===== src/rtl/dmem_port_arbiter.sv =====
// dmem_port_arbiter
//   Shares the single data-memory port between the CPU MEM stage and the
//   debug/program-loader master. One grant per cycle (round-robin on ties),
//   misaligned or undefined accesses are granted but never reach memory, and
//   the winner gets a registered response one cycle after its grant. The
//   loader may hold the port with dbg_lock for at most LOCK_MAX consecutive
//   grant cycles, counting the cycle that took the lock.
//
// Ports
//   clk, rst                      clock, asynchronous active-high reset
//   cpu_req/we/funct3/addr/wdata  CPU request (we=1 store, 0 load)
//   cpu_gnt                       combinational accept
//   cpu_rvalid/err/rdata          registered response (cycle after grant)
//   dbg_*                         same set for the loader, plus dbg_lock
//   mem_wr/rd/addr/wdata/funct3   memory command (zero when nothing granted)
//   mem_rdata                     combinational memory read data
module dmem_port_arbiter #(
  parameter int ADDR_W   = 12,
  parameter int LOCK_MAX = 64
) (
  input  logic              clk,
  input  logic              rst,
  input  logic              cpu_req,
  input  logic              cpu_we,
  input  logic [2:0]        cpu_funct3,
  input  logic [ADDR_W-1:0] cpu_addr,
  input  logic [31:0]       cpu_wdata,
  output logic              cpu_gnt,
  output logic              cpu_rvalid,
  output logic              cpu_err,
  output logic [31:0]       cpu_rdata,
  input  logic              dbg_req,
  input  logic              dbg_we,
  input  logic [2:0]        dbg_funct3,
  input  logic [ADDR_W-1:0] dbg_addr,
  input  logic [31:0]       dbg_wdata,
  input  logic              dbg_lock,
  output logic              dbg_gnt,
  output logic              dbg_rvalid,
  output logic              dbg_err,
  output logic [31:0]       dbg_rdata,
  output logic              mem_wr,
  output logic              mem_rd,
  output logic [ADDR_W-1:0] mem_addr,
  output logic [31:0]       mem_wdata,
  output logic [2:0]        mem_funct3,
  input  logic [31:0]       mem_rdata
);

  localparam int                LCNT_W   = $clog2(LOCK_MAX + 1);
  localparam logic [LCNT_W-1:0] LCNT_MAX = LCNT_W'(LOCK_MAX);
  localparam logic              CPU      = 1'b0;
  localparam logic              DBG      = 1'b1;

  typedef enum logic {ARB, LOCKED} state_t;

  state_t            state_q, state_d;
  logic              last_q, last_d;
  logic [LCNT_W-1:0] lcnt_q, lcnt_d;
  logic              lock_tmo;

  logic              cpu_rvalid_q, cpu_rvalid_d, cpu_err_q, cpu_err_d;
  logic              dbg_rvalid_q, dbg_rvalid_d, dbg_err_q, dbg_err_d;
  logic [31:0]       cpu_rdata_q, cpu_rdata_d, dbg_rdata_q, dbg_rdata_d;

  logic              cpu_legal, dbg_legal;

  // funct3 0/1/2 = byte/half/word, 4/5 = unsigned byte/half (loads only).
  function automatic logic access_legal(input logic       we,
                                        input logic [2:0] f3,
                                        input logic [1:0] a);
    logic ok;
    case (f3)
      3'd0:    ok = 1'b1;
      3'd1:    ok = ~a[0];
      3'd2:    ok = (a == 2'b00);
      3'd4:    ok = ~we;
      3'd5:    ok = ~we & ~a[0];
      default: ok = 1'b0;
    endcase
    return ok;
  endfunction

  assign cpu_legal = access_legal(cpu_we, cpu_funct3, cpu_addr[1:0]);
  assign dbg_legal = access_legal(dbg_we, dbg_funct3, dbg_addr[1:0]);

  // Arbitration / lock FSM
  always_comb begin
    state_d  = state_q;
    last_d   = last_q;
    lcnt_d   = lcnt_q;
    cpu_gnt  = 1'b0;
    dbg_gnt  = 1'b0;
    lock_tmo = 1'b0;
    unique case (state_q)
      ARB: begin
        if (cpu_req && dbg_req) begin
          cpu_gnt = (last_q == DBG);
          dbg_gnt = (last_q == CPU);
        end else begin
          cpu_gnt = cpu_req;
          dbg_gnt = dbg_req;
        end
        // With LOCK_MAX == 1 the entry cycle already uses the whole budget,
        // so the lock is never taken.
        if (dbg_gnt && dbg_lock && (LOCK_MAX > 1)) begin
          state_d = LOCKED;
          lcnt_d  = LCNT_W'(1);
        end
      end
      LOCKED: begin
        dbg_gnt  = dbg_req;
        lcnt_d   = lcnt_q + LCNT_W'(1);
        lock_tmo = (lcnt_d == LCNT_MAX);
        if (!dbg_lock || lock_tmo) begin
          state_d = ARB;
          lcnt_d  = '0;
        end
      end
      default: state_d = ARB;
    endcase
    if (cpu_gnt)  last_d = CPU;
    if (dbg_gnt)  last_d = DBG;
    // Timeout leaves the CPU as the favoured side on the next tie even if
    // the loader had no request in its final locked cycle.
    if (lock_tmo) last_d = DBG;
  end

  // Memory command: winner's payload, enables masked by legality.
  always_comb begin
    mem_wr     = 1'b0;
    mem_rd     = 1'b0;
    mem_addr   = '0;
    mem_wdata  = '0;
    mem_funct3 = '0;
    if (cpu_gnt) begin
      mem_wr     = cpu_we & cpu_legal;
      mem_rd     = ~cpu_we & cpu_legal;
      mem_addr   = cpu_addr;
      mem_wdata  = cpu_wdata;
      mem_funct3 = cpu_funct3;
    end else if (dbg_gnt) begin
      mem_wr     = dbg_we & dbg_legal;
      mem_rd     = ~dbg_we & dbg_legal;
      mem_addr   = dbg_addr;
      mem_wdata  = dbg_wdata;
      mem_funct3 = dbg_funct3;
    end
  end

  // Responses: stores and rejected accesses return zero data.
  always_comb begin
    cpu_rvalid_d = cpu_gnt;
    cpu_err_d    = cpu_gnt & ~cpu_legal;
    cpu_rdata_d  = (cpu_gnt & cpu_legal & ~cpu_we) ? mem_rdata : 32'h0;
    dbg_rvalid_d = dbg_gnt;
    dbg_err_d    = dbg_gnt & ~dbg_legal;
    dbg_rdata_d  = (dbg_gnt & dbg_legal & ~dbg_we) ? mem_rdata : 32'h0;
  end

  always_ff @(posedge clk or posedge rst) begin
    if (rst) begin
      state_q      <= ARB;
      last_q       <= DBG;
      lcnt_q       <= '0;
      cpu_rvalid_q <= 1'b0;
      cpu_err_q    <= 1'b0;
      cpu_rdata_q  <= '0;
      dbg_rvalid_q <= 1'b0;
      dbg_err_q    <= 1'b0;
      dbg_rdata_q  <= '0;
    end else begin
      state_q      <= state_d;
      last_q       <= last_d;
      lcnt_q       <= lcnt_d;
      cpu_rvalid_q <= cpu_rvalid_d;
      cpu_err_q    <= cpu_err_d;
      cpu_rdata_q  <= cpu_rdata_d;
      dbg_rvalid_q <= dbg_rvalid_d;
      dbg_err_q    <= dbg_err_d;
      dbg_rdata_q  <= dbg_rdata_d;
    end
  end

  assign cpu_rvalid = cpu_rvalid_q;
  assign cpu_err    = cpu_err_q;
  assign cpu_rdata  = cpu_rdata_q;
  assign dbg_rvalid = dbg_rvalid_q;
  assign dbg_err    = dbg_err_q;
  assign dbg_rdata  = dbg_rdata_q;

endmodule


===== config.mk =====
export PLATFORM = ihp-sg13g2
export DESIGN_NAME = dmem_port_arbiter
export DESIGN_NICKNAME = d
export VERILOG_FILES = /design/src/rtl/dmem_port_arbiter.sv
export SDC_FILE = /design/constraint.sdc
export NUM_CORES = 1
export LEC_CHECK = 0
export BUFFER_PORTS_ARGS = -buffer_cell sg13g2_buf_2
export CORE_MARGIN = 25
export CORE_UTILIZATION = 44
export CTS_CLUSTER_SIZE = 4
export DETAILED_ROUTE_END_ITERATION = 6
export MAX_ROUTING_LAYER = Metal4
export PLACE_DENSITY_LB_ADDON = 0.25
export SLEW_MARGIN = 5
export SYNTH_ARGS = -nofsm -noshare
export SYNTH_HDL_FRONTEND = slang
export SYNTH_SLANG_ARGS = --single-unit

===== constraint.sdc =====
create_clock -name clk -period 2 [get_ports clk]
set_input_delay 0.2 -clock clk [delete_from_list [all_inputs] [get_ports clk]]
set_output_delay 0.2 -clock clk [all_outputs]
set_load 0.01 [all_outputs]

===== ihp-sg13g2_excerpts/config.mk =====
# Some lines of ihp-sg13g2/config.mk
# The design's config.mk overrides what is set with ?=.
export DONT_USE_CELLS += \
sg13g2_lgcp_1 \
sg13g2_sighold \
sg13g2_slgcp_1 \
sg13g2_dfrbp_2
export IO_PLACER_V ?= Metal2
export IO_PLACER_H ?= Metal3
export MIN_ROUTING_LAYER    ?= Metal2
export MAX_ROUTING_LAYER    ?= Metal5

===== ihp-sg13g2_excerpts/tech.lef =====
# Some lines of ihp-sg13g2/lef/sg13g2_tech.lef
LAYER Metal2
  TYPE ROUTING ;
  DIRECTION VERTICAL ;
  PITCH 0.48 ;
  WIDTH 0.20 ;
END Metal2
LAYER Metal3
  TYPE ROUTING ;
  DIRECTION HORIZONTAL ;
  PITCH 0.42 ;
  WIDTH 0.20 ;
END Metal3
LAYER Metal4
  TYPE ROUTING ;
  DIRECTION VERTICAL ;
  PITCH 0.48 ;
  WIDTH 0.20 ;
END Metal4
LAYER Metal5
  TYPE ROUTING ;
  DIRECTION HORIZONTAL ;
  PITCH 0.42 ;
  WIDTH 0.20 ;
END Metal5
# Some lines of ihp-sg13g2/lef/sg13g2_stdcell.lef
SITE CoreSite
  CLASS CORE ;
  SIZE 0.48 BY 3.78 ;
END CoreSite

===== ihp-sg13g2_excerpts/setRC.tcl =====
# Some lines of ihp-sg13g2/setRC.tcl
# kohm/um and pF/um, for estimates until the routed wires are extracted.
set_layer_rc -layer Metal2 -resistance 2.53519E-03 -capacitance 1.69121E-04
set_layer_rc -layer Metal3 -resistance 1.54329E-03 -capacitance 1.82832E-04
set_layer_rc -layer Metal4 -resistance 6.31424E-04 -capacitance 1.66454E-04
set_layer_rc -layer Metal5 -resistance 6.84051E-04 -capacitance 8.57431E-05
set_wire_rc -signal -resistance 2.07259E-03 -capacitance 1.73072E-04
set_wire_rc -clock -resistance 2.48603E-03 -capacitance 1.44812E-04

===== ihp-sg13g2_excerpts/cells.lib =====
/* An excerpt, not the whole library; the values are those that the flow read. It holds, for a
   selection of cell families, the type with the most instances after synthesis of the first run.
   Some cells of the worst setup path after layout of the first run are included. Some of that
   path's arcs have their delay table, with only the index points near the path's slews and loads.
   Of an arc's conditions, only those that set its delay on the path are kept. Everything else is
   left out. */
/* ihp-sg13g2/lib/sg13g2_stdcell_typ_1p20V_25C.lib */
library (sg13g2_stdcell_typ_1p20V_25C) {
  delay_model : table_lookup;
  capacitive_load_unit (1,pf);
  leakage_power_unit : "1pW";
  time_unit : "1ns";
  voltage_unit : "1V";
  input_threshold_pct_fall : 50;
  input_threshold_pct_rise : 50;
  nom_temperature : 25;
  nom_voltage : 1.2;
  output_threshold_pct_fall : 50;
  output_threshold_pct_rise : 50;
  slew_lower_threshold_pct_fall : 20;
  slew_lower_threshold_pct_rise : 20;
  slew_upper_threshold_pct_fall : 80;
  slew_upper_threshold_pct_rise : 80;
  operating_conditions (sg13g2_stdcell_typ_1p20V_25C) {
    process : 1;
    temperature : 25;
    voltage : 1.2;
  }
  lu_table_template (TIMING_DELAY_7x7ds1) {
    variable_1 : input_net_transition;
    variable_2 : total_output_net_capacitance;
  }
  cell (sg13g2_a21o_1) {
    area : 12.7008;
    pin (X) {
      direction : "output";
      function : "((A1*A2)+B1)";
      max_capacitance : 0.3;
      timing () {
        related_pin : "B1";
        timing_sense : positive_unate;
        timing_type : combinational;
        when : "(A1 * !A2)";
        cell_rise (TIMING_DELAY_7x7ds1) {
          index_1 ("0.0186, 0.0966");
          index_2 ("0.0234, 0.039, 0.0648");
          values ( \
            "0.119182, 0.162454, 0.234033", \
            "0.154797, 0.198204, 0.269648" \
          );
        }
      }
    }
    pin (A1) {
      direction : "input";
      capacitance : 0.00271758;
    }
    pin (A2) {
      direction : "input";
      capacitance : 0.00280734;
    }
    pin (B1) {
      direction : "input";
      capacitance : 0.00263163;
    }
  }
  cell (sg13g2_and2_1) {
    area : 9.072;
    cell_leakage_power : 137.61;
    pin (X) {
      direction : "output";
      function : "(A*B)";
      max_capacitance : 0.3;
    }
    pin (A) {
      direction : "input";
      capacitance : 0.00254256;
    }
    pin (B) {
      direction : "input";
      capacitance : 0.00253612;
    }
  }
  cell (sg13g2_buf_1) {
    area : 7.2576;
    pin (X) {
      direction : "output";
      function : "A";
      max_capacitance : 0.3;
      timing () {
        related_pin : "A";
        timing_sense : positive_unate;
        timing_type : combinational;
        cell_rise (TIMING_DELAY_7x7ds1) {
          index_1 ("0.0186, 0.0966, 0.174");
          index_2 ("0.001, 0.0234, 0.039, 0.0648");
          values ( \
            "0.0497009, 0.115315, 0.158891, 0.230819", \
            "0.0829743, 0.149228, 0.192875, 0.26469", \
            "0.103788, 0.170779, 0.214343, 0.286279" \
          );
        }
      }
    }
    pin (A) {
      direction : "input";
      capacitance : 0.00226339;
    }
  }
  cell (sg13g2_buf_2) {
    area : 9.072;
    pin (X) {
      direction : "output";
      function : "A";
      max_capacitance : 0.6;
      timing () {
        related_pin : "A";
        timing_sense : positive_unate;
        timing_type : combinational;
        cell_rise (TIMING_DELAY_7x7ds1) {
          index_1 ("0.0966, 0.174");
          index_2 ("0.001, 0.0468");
          values ( \
            "0.0935084, 0.164723", \
            "0.117733, 0.190429" \
          );
        }
      }
    }
    pin (A) {
      direction : "input";
      capacitance : 0.00261926;
    }
  }
  cell (sg13g2_dfrbpq_1) {
    area : 48.9888;
    cell_leakage_power : 510.516;
    pin (Q) {
      direction : "output";
      function : "IQ";
      max_capacitance : 0.3;
      timing () {
        related_pin : "CLK";
        timing_sense : non_unate;
        timing_type : rising_edge;
        cell_rise (TIMING_DELAY_7x7ds1) {
          index_1 ("0.0186, 0.0966, 0.174");
          index_2 ("0.001, 0.0234, 0.039");
          values ( \
            "0.156312, 0.221556, 0.264872", \
            "0.193883, 0.259702, 0.303134", \
            "0.219552, 0.28525, 0.328671" \
          );
        }
      }
    }
    pin (CLK) {
      direction : "input";
      capacitance : 0.00276968;
    }
    pin (D) {
      direction : "input";
      capacitance : 0.00141962;
    }
    pin (RESET_B) {
      direction : "input";
      capacitance : 0.00508666;
    }
    ff (IQ,IQN) {
      clear : "RESET_B'";
      clocked_on : "CLK";
      next_state : "D";
    }
  }
  cell (sg13g2_inv_1) {
    area : 5.4432;
    cell_leakage_power : 63.0032;
    pin (Y) {
      direction : "output";
      function : "!(A)";
      max_capacitance : 0.3;
    }
    pin (A) {
      direction : "input";
      capacitance : 0.00286745;
    }
  }
  cell (sg13g2_nand3_1) {
    area : 9.072;
    pin (Y) {
      direction : "output";
      function : "!(A*B*C)";
      max_capacitance : 0.3;
      timing () {
        related_pin : "C";
        timing_sense : negative_unate;
        timing_type : combinational;
        cell_fall (TIMING_DELAY_7x7ds1) {
          index_1 ("0.0966, 0.174");
          index_2 ("0.001, 0.0234");
          values ( \
            "0.0828929, 0.223763", \
            "0.099889, 0.250183" \
          );
        }
      }
    }
    pin (A) {
      direction : "input";
      capacitance : 0.00287977;
    }
    pin (B) {
      direction : "input";
      capacitance : 0.00300949;
    }
    pin (C) {
      direction : "input";
      capacitance : 0.00297917;
    }
  }
  cell (sg13g2_o21ai_1) {
    area : 9.072;
    pin (Y) {
      direction : "output";
      function : "!((A1+A2)*B1)";
      max_capacitance : 0.3;
      timing () {
        related_pin : "B1";
        timing_sense : negative_unate;
        timing_type : combinational;
        when : "(!A1 * A2)";
        cell_rise (TIMING_DELAY_7x7ds1) {
          index_1 ("0.0186, 0.0966, 0.174");
          index_2 ("0.001, 0.0234");
          values ( \
            "0.0262113, 0.103863", \
            "0.049992, 0.147256", \
            "0.0625123, 0.18345" \
          );
        }
      }
    }
    pin (A1) {
      direction : "input";
      capacitance : 0.00337155;
    }
    pin (A2) {
      direction : "input";
      capacitance : 0.0033406;
    }
    pin (B1) {
      direction : "input";
      capacitance : 0.00320963;
    }
  }
}

* Yosys cells after proc, flatten, opt, wreduce, memory -nomap -nowiden
Index checks and enable logic that the tools add are counted.
Cells by class: $add $sub $neg 1, equality and inequality tests 10, mux-type cells 29, bitwise logic cells 20, reduce and logical (&&, ||, !) cells 9
Operators with widths (count):
- 2-to-1 mux 32 bit | 4
- 2-to-1 mux 12 bit | 2
- 2-to-1 mux 1 bit | 14
- 2-to-1 mux 7 bit | 2
- one-hot mux 7 bit (2 select lines) | 1
- AND 1 bit | 12
- equality test 3 bit (second input constant) | 4
- one-hot mux 1 bit (5 select lines) | 2
- NOT 1 bit | 8
- adder 7 x 1 -> 7 bit (second input constant) | 1
- equality test 7 bit (second input constant) | 1
- equality test 3 x 1 -> 1 bit (second input constant) | 2
- equality test 3 x 2 -> 1 bit (second input constant) | 2
- logical NOT 3 bit | 2
- 2-to-1 mux 3 bit | 2
- logical NOT 2 bit | 2
- one-hot mux 1 bit (2 select lines) | 2
- nonzero test 3 bit | 1
- logical AND 1 bit | 2
- inequality test 2 bit (second input constant) | 1
- logical NOT 1 bit | 1
- logical OR 1 bit | 1
Word-level totals: register bits after elaboration 77, input bits 133, output and inout bits 119, word-level logic and storage cells 78

* Depth between registers and ports, before layout
Gate-level depths: netlist of the first run.
word-level depth 7, mapped depth 7, gate-level depth less buffers 5

* Worst setup path before layout of the first run
Ideal clock, no wire load.
path kind input to output, start input dbg_funct3[0], end output mem_rd, arrival time 0.914 ns, data required time 1.800 ns, path slack 0.886 ns, cell stages on the path 4, buffers on the path 0, cells stage by stage a221oi_1 nor2_1 nor4_2 or2_2
On the way: word-level cells in the longest chain between the ends 5, elaborated cells on any way between the ends 9, classes of those cells 4 x eq/ne; 3 x mux; 1 x bitwise; 1 x reduce/logical
Ends and longest elaborated chain:
- from (decl) | line 34 | input logic [2:0] dbg_funct3,
- equality test 3 bit (tied with other cells) | line 73 | case (f3)
- one-hot mux 1 bit (5 select lines) * | line 73
- AND 1 bit * | line 144 | mem_rd = ~dbg_we & dbg_legal;
- 2-to-1 mux 1 bit * | line 142 | end else if (dbg_gnt) begin
- 2-to-1 mux 1 bit * | line 136 | if (cpu_gnt) begin
- to (decl) | line 43 | output logic mem_rd,
Mark *: on every way between the ends. The rest lies on a longest branch, timed or not.

* Worst setup path after layout of the first run
start register state_q, end output mem_wdata[10]
On the way: word-level cells in the longest chain between the ends 4, elaborated cells on any way between the ends 5, classes of those cells 4 x mux; 1 x bitwise
Ends and longest elaborated chain:
- from (decl) | line 57 | state_t state_q, state_d;
- from (signal assigned) | line 173 | state_q <= state_d;
- NOT 1 bit
- one-hot mux 1 bit (2 select lines) | line 95 | unique case (state_q)
- 2-to-1 mux 32 bit | line 142
- 2-to-1 mux 32 bit * | line 136
- to (decl) | line 45 | output logic [31:0] mem_wdata,
Marked as above.

* Cells and area after synthesis of the first run, for the excerpt's cell types
Instances and area:
- dfrbpq_1 | count 77, total area 3772.1 sq um
- and2_1 | count 68, total area 616.9 sq um
- inv_1 | count 57, total area 310.3 sq um
- o21ai_1 | count 54, total area 489.9 sq um
- nand3_1 | count 49, total area 444.5 sq um
- buf_1 | count 19, total area 137.9 sq um
- buf_2 | count 3, total area 27.2 sq um
- a21o_1 | count 2, total area 25.4 sq um
- other types (16) | count 45, total area 480.7 sq um
- all cells | count 374, total area 6304.9 sq um

* Slew, load and delay along the final worst setup path of the first run
Loads are pin plus wire capacitance. Wire resistance can move a delay away from a plain table lookup.
Start of the path: path kind register to output, launch clock arrival 0.3285 ns
Arcs:
- dfrbpq_1 | arc CLK to Q, edges rise to rise, input wire delay 0.0000 ns, input slew 0.0329 ns, output load 0.0253 pF, cell delay 0.2338 ns, output arrival 0.5623 ns
- nand2b_1 | arc A_N to Y, edges rise to rise, input wire delay 0.0002 ns, input slew 0.1087 ns, output load 0.0076 pF, cell delay 0.1083 ns, output arrival 0.6708 ns
- a21o_1 | arc B1 to X, edges rise to rise, input wire delay 0.0001 ns, input slew 0.0446 ns, output load 0.0380 pF, cell delay 0.1710 ns, output arrival 0.8420 ns
- buf_1 | arc A to X, edges rise to rise, input wire delay 0.0008 ns, input slew 0.1618 ns, output load 0.0239 pF, cell delay 0.1686 ns, output arrival 1.0114 ns
- buf_1 | arc A to X, edges rise to rise, input wire delay 0.0001 ns, input slew 0.1041 ns, output load 0.0202 pF, cell delay 0.1416 ns, output arrival 1.1531 ns
- buf_1 | arc A to X, edges rise to rise, input wire delay 0.0002 ns, input slew 0.0902 ns, output load 0.0369 pF, cell delay 0.1839 ns, output arrival 1.3372 ns
- nand3_1 | arc C to Y, edges rise to fall, input wire delay 0.0004 ns, input slew 0.1558 ns, output load 0.0047 pF, cell delay 0.1203 ns, output arrival 1.4579 ns
- o21ai_1 | arc B1 to Y, edges fall to rise, input wire delay 0.0001 ns, input slew 0.0779 ns, output load 0.0064 pF, cell delay 0.0666 ns, output arrival 1.5245 ns
- buf_2 | arc A to X, edges rise to rise, input wire delay 0.0001 ns, input slew 0.1073 ns, output load 0.0143 pF, cell delay 0.1175 ns, output arrival 1.6420 ns
At the end point: arrival time 1.6422 ns, data required time 1.8000 ns, path slack 0.1578 ns

==> summary.txt, run 1 <==
Global routing
  – Overall routing resource usage: 0.126
  – First-pass GRT wire length: about 28000 um
  – Metal2 Track Usage GR: 0.203
  – Number of global-route vias before repair: 3675
  – Routing layer with the top usage in global route: Metal2
  – Metal4 GRT Util: 0.00110
  – GR Util Metal3: 0.162
  – Maximum number of pins on one net before global-route repair: 17
  – GRT overflow: 0
  – Number of antenna violations at the first check in global routing: 0

Power
  – Power density relative to cell area: 389 nW/um2
  – Max IR drop VDD: just over 5 mV
  – Total design power: 3.72 mW
  – Static leakage: 354 nW

Clocking
  – Post-CTS setup buffer count: 0
  – Buffer depth of the longest clock path: 2
  – Clock transition at path regs: 30 ps
  – Clock sink total: 77
  – Inserted Clock Buffers: 17
  – H-tree levels: 4
  – Worst-skew pair later-pin latency: between 300 and 400 ps
  – Clock root buffer master: buf_4
  – TritonCTS clock tree: done

Floorplan
  – Full die area: 28800 um2
  – Tap cell instance count: 0
  – Standard-cell rows: 31
  – Area of the placeable core: roughly 14000 um2
  – Initial core utilization: 0.452
  – # IOs: 252
  – Die Y-Extent: roughly 170 um
  – Die Wd: 170 um

Cells and area
  – Filler-free cell count of the finished design: 693
  – Fraction of layout cells with a size suffix above 1: 0.400
  – # nets final: around 830
  – Leading cell types in the layout, fill and taps excluded: 256 x buf_2, 77 x dfrbpq_1, 68 x and2_1, 60 x inv_1, 54 x o21ai_1
  – Reg area: 3770 um2
  – Final core occ: 0.686
  – Filler instances: 656
  – Total inserted antenna cells: 0
  – Area of the multi-input gates: 1990 um2
  – Most common library cell in the layout ignoring fill and taps: buf_2
  – Area growth, synth to finish: 51.7%
  – Post-route cell area: 9560 um2

Timing
  – Actual slew at the worst max-slew pin: about 400 ps
  – Final critical path time including I/O delays and setup: 1840 ps
  – Final hold violation count: 0
  – Final clock period utilization by the worst path: 0.921
  – Max-slew headroom at the worst pin: 0.836
  – Accumulated negative setup slack: 0 ps
  – Post-route clock skew: 4.12 ps
  – Number of setup violations in the final report: 0
  – Setup repair after global routing missed its margin: false
  – Pins over their slew limit: 0
  – F_max: 543 MHz
  – Worst path setup slack after routing: 158 ps
  – Worst hold margin: between 20 and 30 ps
  – Pins over their fanout limit: 1

Drt
  – Routed WL: 20300 um
  – First DRT Iteration DRCs: 188
  – Wire length per cell after detailed routing: 29.3 um
  – DR DRC count: 0
  – Vias after detailed routing: 3571
  – Count of TritonRoute iterations in the first routing pass: 4
  – Via/cell ratio: between 5 and 6
  – Final antenna-violating net count: 0

Place
  – Post-Place Setup Slack: between 400 and 500 ps
  – Global placement routability congestion: 0.777
  – Placed Instances: 645
  – Placed standard-cell area: 8690 um2
  – Final HPWL DP: 16600 um
  – IO Port Bufs: roughly 250

Critical path
  – Capturing element type of the critical path: primary output
  – Critical Path RT: 1800 ps
  – Largest fanout of any net on the critical path: 8
  – Data arrival time at the worst-slack endpoint: 1640 ps
  – Type of element launching the critical path: flip-flop
  – Kind of critical path: flip-flop to primary output

Synth
  – Cell count after synthesis: 374
  – Syn. warnings: 1
  – Biggest area contributors in the synthesized netlist: dfrbpq_1 60%, and2_1 9.8%, o21ai_1 7.8%, nand3_1 7.1%, inv_1 4.9%
  – Synthesized area per cell: approximately 17 um2
  – Syn nets: 507
  – Synthesized flop and latch total: 77
  – Library cells used by synthesis: 24
  – Prevailing post-synth register cell: dfrbpq_1
  – Post-synth top area share: 0.598
  – Post-Synthesis Cell Area: between 6000 and 7000 um2
  – Portion of the post-synthesis area used by sequential elements: 0.598
  – Cell accounting for the most synthesized area: dfrbpq_1

Run
  – Max-capacitance violation count: 0

Status
  – Outcome: complete, but fails checks
  – Violated checks: max-fanout violations

Worst hold path
  – Worst min path class: input pin to flip-flop
[worst max-delay path: stages (launching register included)]
cell	delay, ps
dfrbpq_1	230
nand2b_1	110
a21o_1	170
buf_1	170
buf_1	140
buf_1	180
nand3_1	120
o21ai_1	70
buf_2	120
[synthesized netlist by cell type (3+ instances only)]
cell type and instances:
o21ai_1 54, buf_1 19, nand2b_1 4, buf_2 3, nand2_1 9, nor2_1 6, a21oi_1 8, inv_1 57
a22oi_1 3, nand3_1 49, dfrbpq_1 77, buf_8 3, and2_1 68
[area by class of cell]
type | instances | share of cell area
Clock buffer | 17 | 0.0410
Clock inverter | 3 | 0.00171
Inverter | 57 | 0.0324
Multi-Input combinational cell | 215 | 0.208
Sequential cell | 77 | 0.394
Timing Repair Buffer | 324 | 0.323
[worst paths after layout]
path / depth (start not counted) / to / slack [ps] / from
max in group asynchronous: 5 / cpu_rdata[30] / 1180 / rst
hold / removal: 2 / cpu_rdata[0] / 30 / mem_rdata[0]
setup reg to reg: 6 / cpu_rdata[30] / 540 / state_q
min in group asynchronous: 2 / cpu_rdata[31] / 180 / rst
setup / recovery: 8 / mem_wdata[10] / 160 / state_q
hold reg to reg: 2 / lcnt_q[6] / 270 / lcnt_q[6]
[where the power goes]
part           switching (mW)  total (mW)  internal, mW
registers              0.0296        2.20          2.17
logic                   0.276       0.531         0.255
clock network           0.380       0.986         0.606
total                   0.685        3.72          3.03
[flip-flops by register name, summed over array words and instances, names as in the netlist]
| name | cells |
|---|---|
| cpu_err | 1 |
| cpu_rdata | 32 |
| cpu_rvalid | 1 |
| dbg_err | 1 |
| dbg_rdata | 32 |
| dbg_rvalid | 1 |
| last_q | 1 |
| lcnt_q | 7 |
| state_q | 1 |
[cells by family after synthesis]
logic type,count (synthesis),synth area share
muxes,1,0.00288
AOI/OAI and AO/OA,68,0.101
buffers and inverters,82,0.0866
DFF,77,0.598
and+or+nand+nor,146,0.212
[what timing repair did]
action                     CTS  global route
hold buffers                 0            28
setup endpoints to repair    0             9
hold endpoints to repair     0            47
gates resized for setup      0             2
[routing by layer]
layer	part of all wire	vias up	wire [um]
Metal1	-	1901	-
Metal2	0.48	1591	9730
Metal3	0.49	79	10000
Metal4	0.025	0	514
Metal5	0	-	0
No activity file was read; power rests on OpenSTA's default activity.
==> inputs of run 2 (changes only) <==
==> constraint.sdc (replaced) <==
create_clock -name clk -period 2 [get_ports clk]
set_input_delay 0.1 -clock clk [delete_from_list [all_inputs] [get_ports clk]]
set_output_delay 0.1 -clock clk [all_outputs]
set_load 0.01 [all_outputs]
==> summary.txt, run 2 (same netlist as run 1, synthesis figures left out) <==
Timing
  – Pins over their slew limit: 0 (unchanged)
  – Number of setup violations in the final report: 0 (unchanged)
  – Actual slew at the worst max-slew pin: 324 ps (was 412 ps)
  – Pins over their fanout limit: 1 (unchanged)
  – Final hold violation count: 0 (unchanged)
  – Final critical path time including I/O delays and setup: 1830 ps (was 1840 ps)
  – Setup repair after global routing missed its margin: false (unchanged)
  – Worst hold margin: 36.6 ps (was 26.7 ps)
  – Max-slew headroom at the worst pin: 0.871 (was 0.836)
  – F_max: 547 MHz (was 543 MHz)
  – Final clock period utilization by the worst path: 0.914 (was 0.921)
  – Accumulated negative setup slack: 0 ps (unchanged)
  – Post-route clock skew: 3.67 ps (was 4.12 ps)

Floorplan
  – Standard-cell rows: 31 (unchanged)
  – Full die area: 28800 um2 (unchanged)
  – Initial core utilization: 0.452 (unchanged)
  – Die Y-Extent: 170 um (unchanged)
  – Area of the placeable core: 13900 um2 (unchanged)
  – # IOs: 252 (unchanged)
  – Die Wd: 170 um (unchanged)
  – Tap cell instance count: 0 (unchanged)

Critical path
  – Critical Path RT: 1900 ps (was 1800 ps)
  – Startpoint of the lowest-slack register-to-register path: state_q (unchanged)
  – Kind of critical path: flip-flop to primary output (unchanged)
  – Data arrival time at the worst-slack endpoint: 1730 ps (was 1640 ps)
  – Crit-path most repeated cell: buf_1 (unchanged)
  – Largest fanout of any net on the critical path: 8 (unchanged)
  – Type of element launching the critical path: flip-flop (unchanged)
  – Slowest cell on the critical path: dfrbpq_1 (unchanged)
  – Start point of the critical path: state_q (unchanged)
  – Highest cell delay on the worst timing path: 240 ps (was 230 ps)
  – Capturing element type of the critical path: primary output (unchanged)
  – Cells along the critical path: nand2b_1, a21o_1, buf_1, buf_1, buf_1, nand3_1, o21ai_1, buf_2 (unchanged)

Global routing
  – First-pass GRT wire length: 29000 um (was 27800 um)
  – Number of global-route vias before repair: 3637 (was 3675)
  – Maximum number of pins on one net before global-route repair: 17 (unchanged)
  – Number of antenna violations at the first check in global routing: 0 (unchanged)
  – GRT overflow: 0 (unchanged)
  – Overall routing resource usage: 0.131 (was 0.126)

Power
  – Internal power: 3.04 mW (was 3.03 mW)
  – Power density relative to cell area: 386 nW/um2 (was 389 nW/um2)
  – Static leakage: 347 nW (was 354 nW)
  – Comb pwr share: 0.144 (was 0.143)
  – Sequential Power Share: 0.592 (about the same)
  – Switching power summed over all nets: 0.683 mW (was 0.685 mW)
  – Switching power as a share of total power: 0.184 (about the same)
  – Max IR drop VDD: 6.86 mV (was 5.10 mV)
  – Clock power frac: 0.264 (was 0.265)

Cells and area
  – Total inserted antenna cells: 0 (unchanged)
  – Leading cell types in the layout, fill and taps excluded: 252 x buf_2, 77 x dfrbpq_1, 68 x and2_1, 60 x inv_1, 54 x o21ai_1 (was 256 x buf_2, 77 x dfrbpq_1, 68 x and2_1, 60 x inv_1, 54 x o21ai_1)
  – Most common library cell in the layout ignoring fill and taps: buf_2 (unchanged)
  – Post-route cell area: 9620 um2 (was 9560 um2)
  – # nets final: 829 (was 825)
  – Area growth, synth to finish: 52.6% (was 51.7%)
  – Fraction of layout cells with a size suffix above 1: 0.390 (was 0.400)

Run
  – Max-capacitance violation count: 0 (unchanged)

Drt
  – Wire length per cell after detailed routing: 29.2 um (was 29.3 um)
  – Vias after detailed routing: 3539 (was 3571)
  – DR DRC count: 0 (unchanged)
  – Routed WL: 20300 um (about the same)
  – Count of TritonRoute iterations in the first routing pass: 4 (unchanged)
  – Via/cell ratio: 5.08 (was 5.15)
  – First DRT Iteration DRCs: 170 (was 188)
  – Final antenna-violating net count: 0 (unchanged)

Status
  – Violated checks: max-fanout violations (unchanged)
  – Outcome: complete, but fails checks (unchanged)

Place
  – IO Port Bufs: 251 (unchanged)
  – Placed standard-cell area: 8660 um2 (was 8690 um2)
  – Global placement routability congestion: 0.780 (was 0.777)
  – Final HPWL DP: 16600 um (about the same)

Clocking
  – Buffer depth of the longest clock path: 2 (unchanged)
  – Post-CTS setup buffer count: 0 (unchanged)
  – Clock transition at path regs: 30 ps (about the same)
  – Inserted Clock Buffers: 17 (unchanged)
  – TritonCTS clock tree: done (unchanged)
  – Clock sink total: 77 (unchanged)
  – Worst-skew pair later-pin latency: 330 ps (about the same)
  – Clock root buffer master: buf_4 (unchanged)
  – H-tree levels: 4 (unchanged)

Worst hold path
  – Worst min path class: input pin to flip-flop (unchanged)
  – Hold Startpoint: dbg_we (was mem_rdata[0])
==> run 2: layer usage <==
layer	wire, um	track usage	vias to the layer above
Metal5	0	-	-
Metal4	466	0	0
Metal3	9950	0.161	82
Metal2	9930	0.222	1548
Metal1	-	-	1909
==> run 2: final timing paths <==
kind | to | slack (ps) | cells past startpoint
max in group asynchronous | dbg_rvalid | 1280 | 5
min | dbg_rdata[0] | 40 | 3
max | mem_wdata[14] | 170 | 8
min in group asynchronous | dbg_rdata[19] | 200 | 3
min reg2reg | lcnt_q[6] | 270 | 2
max reg2reg | cpu_rdata[27] | 670 | 6
==> run 2: repair_timing <==
item                                   4_1_cts  5_1_grt
endpoints found under the hold margin       66        1
resized for setup                            0        0
hold buffers                                33        1
==> run 2: through the flow <==
stage / total power, mW / cells / worst slack [ps] / utilization
2_1_floorplan: 2.44 / 374 / 354 / -
3_3_place_gp: 2.70 / 643 / 671 / 0.621
3_5_place_dp: 2.71 / 643 / 592 / 0.621
4_1_cts: 3.73 / 696 / 227 / 0.689
5_1_grt: 3.85 / 697 / 1.75 / 0.690
6_report: 3.72 / 697 / 172 / 0.690
==> run 2: worst max-delay path, delay by kind of cell, from the launching register on <==
kind	cells	cell delay (ps)
AO/OA/AOI/OAI	2	220
AND/OR/NAND/NOR	2	240
flip-flops	1	240
buffers and inverters	4	690
==> run 2: power by group through the flow <==
stage	logic, mW	registers (mW)	clock network, mW
floorplan	0.218	2.23	0
global placement	0.477	2.22	0
detailed placement	0.491	2.22	0
CTS	0.533	2.20	0.997
global route	0.588	2.20	1.06
finish	0.537	2.20	0.982
==> run 2: cell type report <==
| type | count | area [um2] |
|---|---|---|
| fillers | 657 | 4330 |
| repair buffers | 328 | 3150 |
| flip-flops and latches | 77 | 3770 |
| clock inverters | 3 | 16.3 |
| multi-input cells | 215 | 1990 |
| inverters | 57 | 310 |
| clock buffers | 17 | 392 |
==> inputs of run 3 (changes only) <==
--- a/config.mk
+++ b/config.mk
@@ -6,12 +6,15 @@
 export NUM_CORES = 1
 export LEC_CHECK = 0
 export BUFFER_PORTS_ARGS = -buffer_cell sg13g2_buf_2
+export CAP_MARGIN = 20
 export CORE_MARGIN = 25
-export CORE_UTILIZATION = 44
+export CORE_UTILIZATION = 45
+export CTS_BUF_LIST = sg13g2_buf_8
 export CTS_CLUSTER_SIZE = 4
 export DETAILED_ROUTE_END_ITERATION = 6
 export MAX_ROUTING_LAYER = Metal4
 export PLACE_DENSITY_LB_ADDON = 0.25
+export REMOVE_ABC_BUFFERS = 1
 export SLEW_MARGIN = 5
 export SYNTH_ARGS = -nofsm -noshare
 export SYNTH_HDL_FRONTEND = slang
==> summary.txt, run 3 (same netlist as run 1, synthesis figures left out) <==
Global routing
  – Overall routing resource usage: 0.131 (about the same)
  – Maximum number of pins on one net before global-route repair: 17 (unchanged)
  – Number of global-route vias before repair: 3611 (was 3637)
  – GR Util Metal3: 0.155 (was 0.161)
  – Metal2 Track Usage GR: 0.229 (was 0.222)
  – GRT overflow: 0 (unchanged)
  – Number of antenna violations at the first check in global routing: 0 (unchanged)
  – Routing layer with the top usage in global route: Metal2 (unchanged)
  – First-pass GRT wire length: 28800 um (was 29000 um)
  – Metal4 GRT Util: 0.00126 (was 0)

Clocking
  – Clock transition at path regs: 30 ps (about the same)
  – Clock root buffer master: buf_8 (was buf_4)
  – Worst-skew pair later-pin latency: 220 ps (was 330 ps)
  – Hold-fix buffers, CTS: 0 (was 33)
  – Post-cts resize count: 0 (unchanged)
  – Inserted Clock Buffers: 17 (unchanged)
  – Clock sink total: 77 (unchanged)
  – Post-CTS setup buffer count: 0 (unchanged)
  – TritonCTS clock tree: done (unchanged)
  – H-tree levels: 4 (unchanged)
  – Buffer depth of the longest clock path: 2 (unchanged)

Timing
  – Accumulated negative setup slack: 0 ps (unchanged)
  – Worst path setup slack after routing: 255 ps (was 172 ps)
  – Setup repair after global routing missed its margin: false (unchanged)
  – Final clock period utilization by the worst path: 0.872 (was 0.914)
  – Actual slew at the worst max-slew pin: 344 ps (was 324 ps)
  – Worst hold margin: 29.9 ps (was 36.6 ps)
  – Number of setup violations in the final report: 0 (unchanged)
  – F_max: 573 MHz (was 547 MHz)
  – Final critical path time including I/O delays and setup: 1740 ps (was 1830 ps)
  – Post-route clock skew: 4.04 ps (was 3.67 ps)
  – Final hold violation count: 0 (unchanged)
  – Max-slew headroom at the worst pin: 0.863 (was 0.871)
  – Pins over their slew limit: 0 (unchanged)
  – Pins over their fanout limit: 1 (unchanged)

Place
  – Post-Place Setup Slack: 528 ps (was 592 ps)
  – Global placement routability congestion: 0.827 (was 0.780)
  – Placed Instances: 649 (was 643)
  – Placed standard-cell area: 8710 um2 (was 8660 um2)
  – IO Port Bufs: 251 (unchanged)
  – Final HPWL DP: 17200 um (was 16600 um)

Cells and area
  – Final core occ: 0.684 (was 0.690)
  – # nets final: 801 (was 829)
  – Fraction of layout cells with a size suffix above 1: 0.411 (was 0.390)
  – Total inserted antenna cells: 0 (unchanged)
  – Area growth, synth to finish: 44.7% (was 52.6%)
  – Post-route cell area: 9130 um2 (was 9620 um2)
  – Filler-free cell count of the finished design: 669 (was 697)
  – Most common library cell in the layout ignoring fill and taps: buf_2 (unchanged)
  – Leading cell types in the layout, fill and taps excluded: 255 x buf_2, 77 x dfrbpq_1, 68 x and2_1, 60 x inv_1, 54 x o21ai_1 (was 252 x buf_2, 77 x dfrbpq_1, 68 x and2_1, 60 x inv_1, 54 x o21ai_1)

Drt
  – Routed WL: 20000 um (was 20300 um)
  – Vias after detailed routing: 3537 (was 3539)
  – First DRT Iteration DRCs: 241 (was 170)
  – Via/cell ratio: 5.29 (was 5.08)
  – Count of TritonRoute iterations in the first routing pass: 4 (unchanged)
  – Wire length per cell after detailed routing: 29.8 um (was 29.2 um)
  – Final antenna-violating net count: 0 (unchanged)
  – DR DRC count: 0 (unchanged)

Power
  – Total design power: 3.70 mW (was 3.72 mW)
  – Power density relative to cell area: 405 nW/um2 (was 386 nW/um2)
  – Max IR drop VDD: 9.13 mV (was 6.86 mV)
  – Static leakage: 330 nW (was 347 nW)

Status
  – Violated checks: max-fanout violations (unchanged)
  – Outcome: complete, but fails checks (unchanged)

Floorplan
  – Die Y-Extent: 168 um (was 170 um)
  – Standard-cell rows: 30 (was 31)
  – Initial core utilization: 0.473 (was 0.452)
  – Tap cell instance count: 0 (unchanged)
  – Area of the placeable core: 13300 um2 (was 13900 um2)
  – # IOs: 252 (unchanged)
  – Die Wd: 168 um (was 170 um)
  – Full die area: 28300 um2 (was 28800 um2)

Run
  – Max-capacitance violation count: 0 (unchanged)

Critical path
  – Critical Path RT: 1900 ps (about the same)
  – Kind of critical path: flip-flop to primary output (unchanged)
  – Type of element launching the critical path: flip-flop (unchanged)
  – Data arrival time at the worst-slack endpoint: 1640 ps (was 1730 ps)
  – Largest fanout of any net on the critical path: 7 (was 8)
  – Capturing element type of the critical path: primary output (unchanged)

Worst hold path
  – Worst min path class: input pin to flip-flop (unchanged)
## run 3: cell count changes in the layout (fill, tap and decap cells not counted), sizes merged
cell,previous run,this run
dlygate4sd3,34,0
buf,311,317
## run 3: path summary, 6_finish.rpt
kind | start | to | slack [ps] | cells after the start
worst max-delay path | state_q | mem_wdata[5] | 260 | 9
worst min-delay path | mem_rdata[13] | dbg_rdata[13] | 30 | 2
worst max register to register | state_q | cpu_rdata[1] | 650 | 6
worst min register to register | lcnt_q[6] | lcnt_q[6] | 270 | 2
max in group asynchronous | rst | cpu_rdata[6] | 1230 | 5
min in group asynchronous | rst | lcnt_q[2] | 130 | 2
## run 3: final cells by class
| class | count | area (um2) |
|---|---|---|
| clock buffer | 17 | 401 |
| sequential | 77 | 3770 |
| multi-input combinational | 215 | 1990 |
| clock inverter | 3 | 16.3 |
| fill | 650 | 4210 |
| inverter | 57 | 310 |
| timing repair buffer | 300 | 2640 |
## run 3: power breakdown
group          switching [mW]  internal, mW  total, mW
Combinational           0.274         0.225      0.499
Clock                   0.375         0.621      0.996
Sequential             0.0276          2.17       2.20
## run 3: critical path, stage by stage (launching register included)
cell,delay (ps)
dfrbpq_1,230
nand2b_1,110
a21o_1,140
buf_1,170
buf_1,160
buf_1,160
buf_1,160
nand3_1,110
o21ai_1,60
buf_2,120
## run 3: per-layer routing
metal,up-vias,routed length [um]
Metal5,-,0
Metal4,0,543
Metal3,95,9450
Metal2,1590,9950
Metal1,1852,-
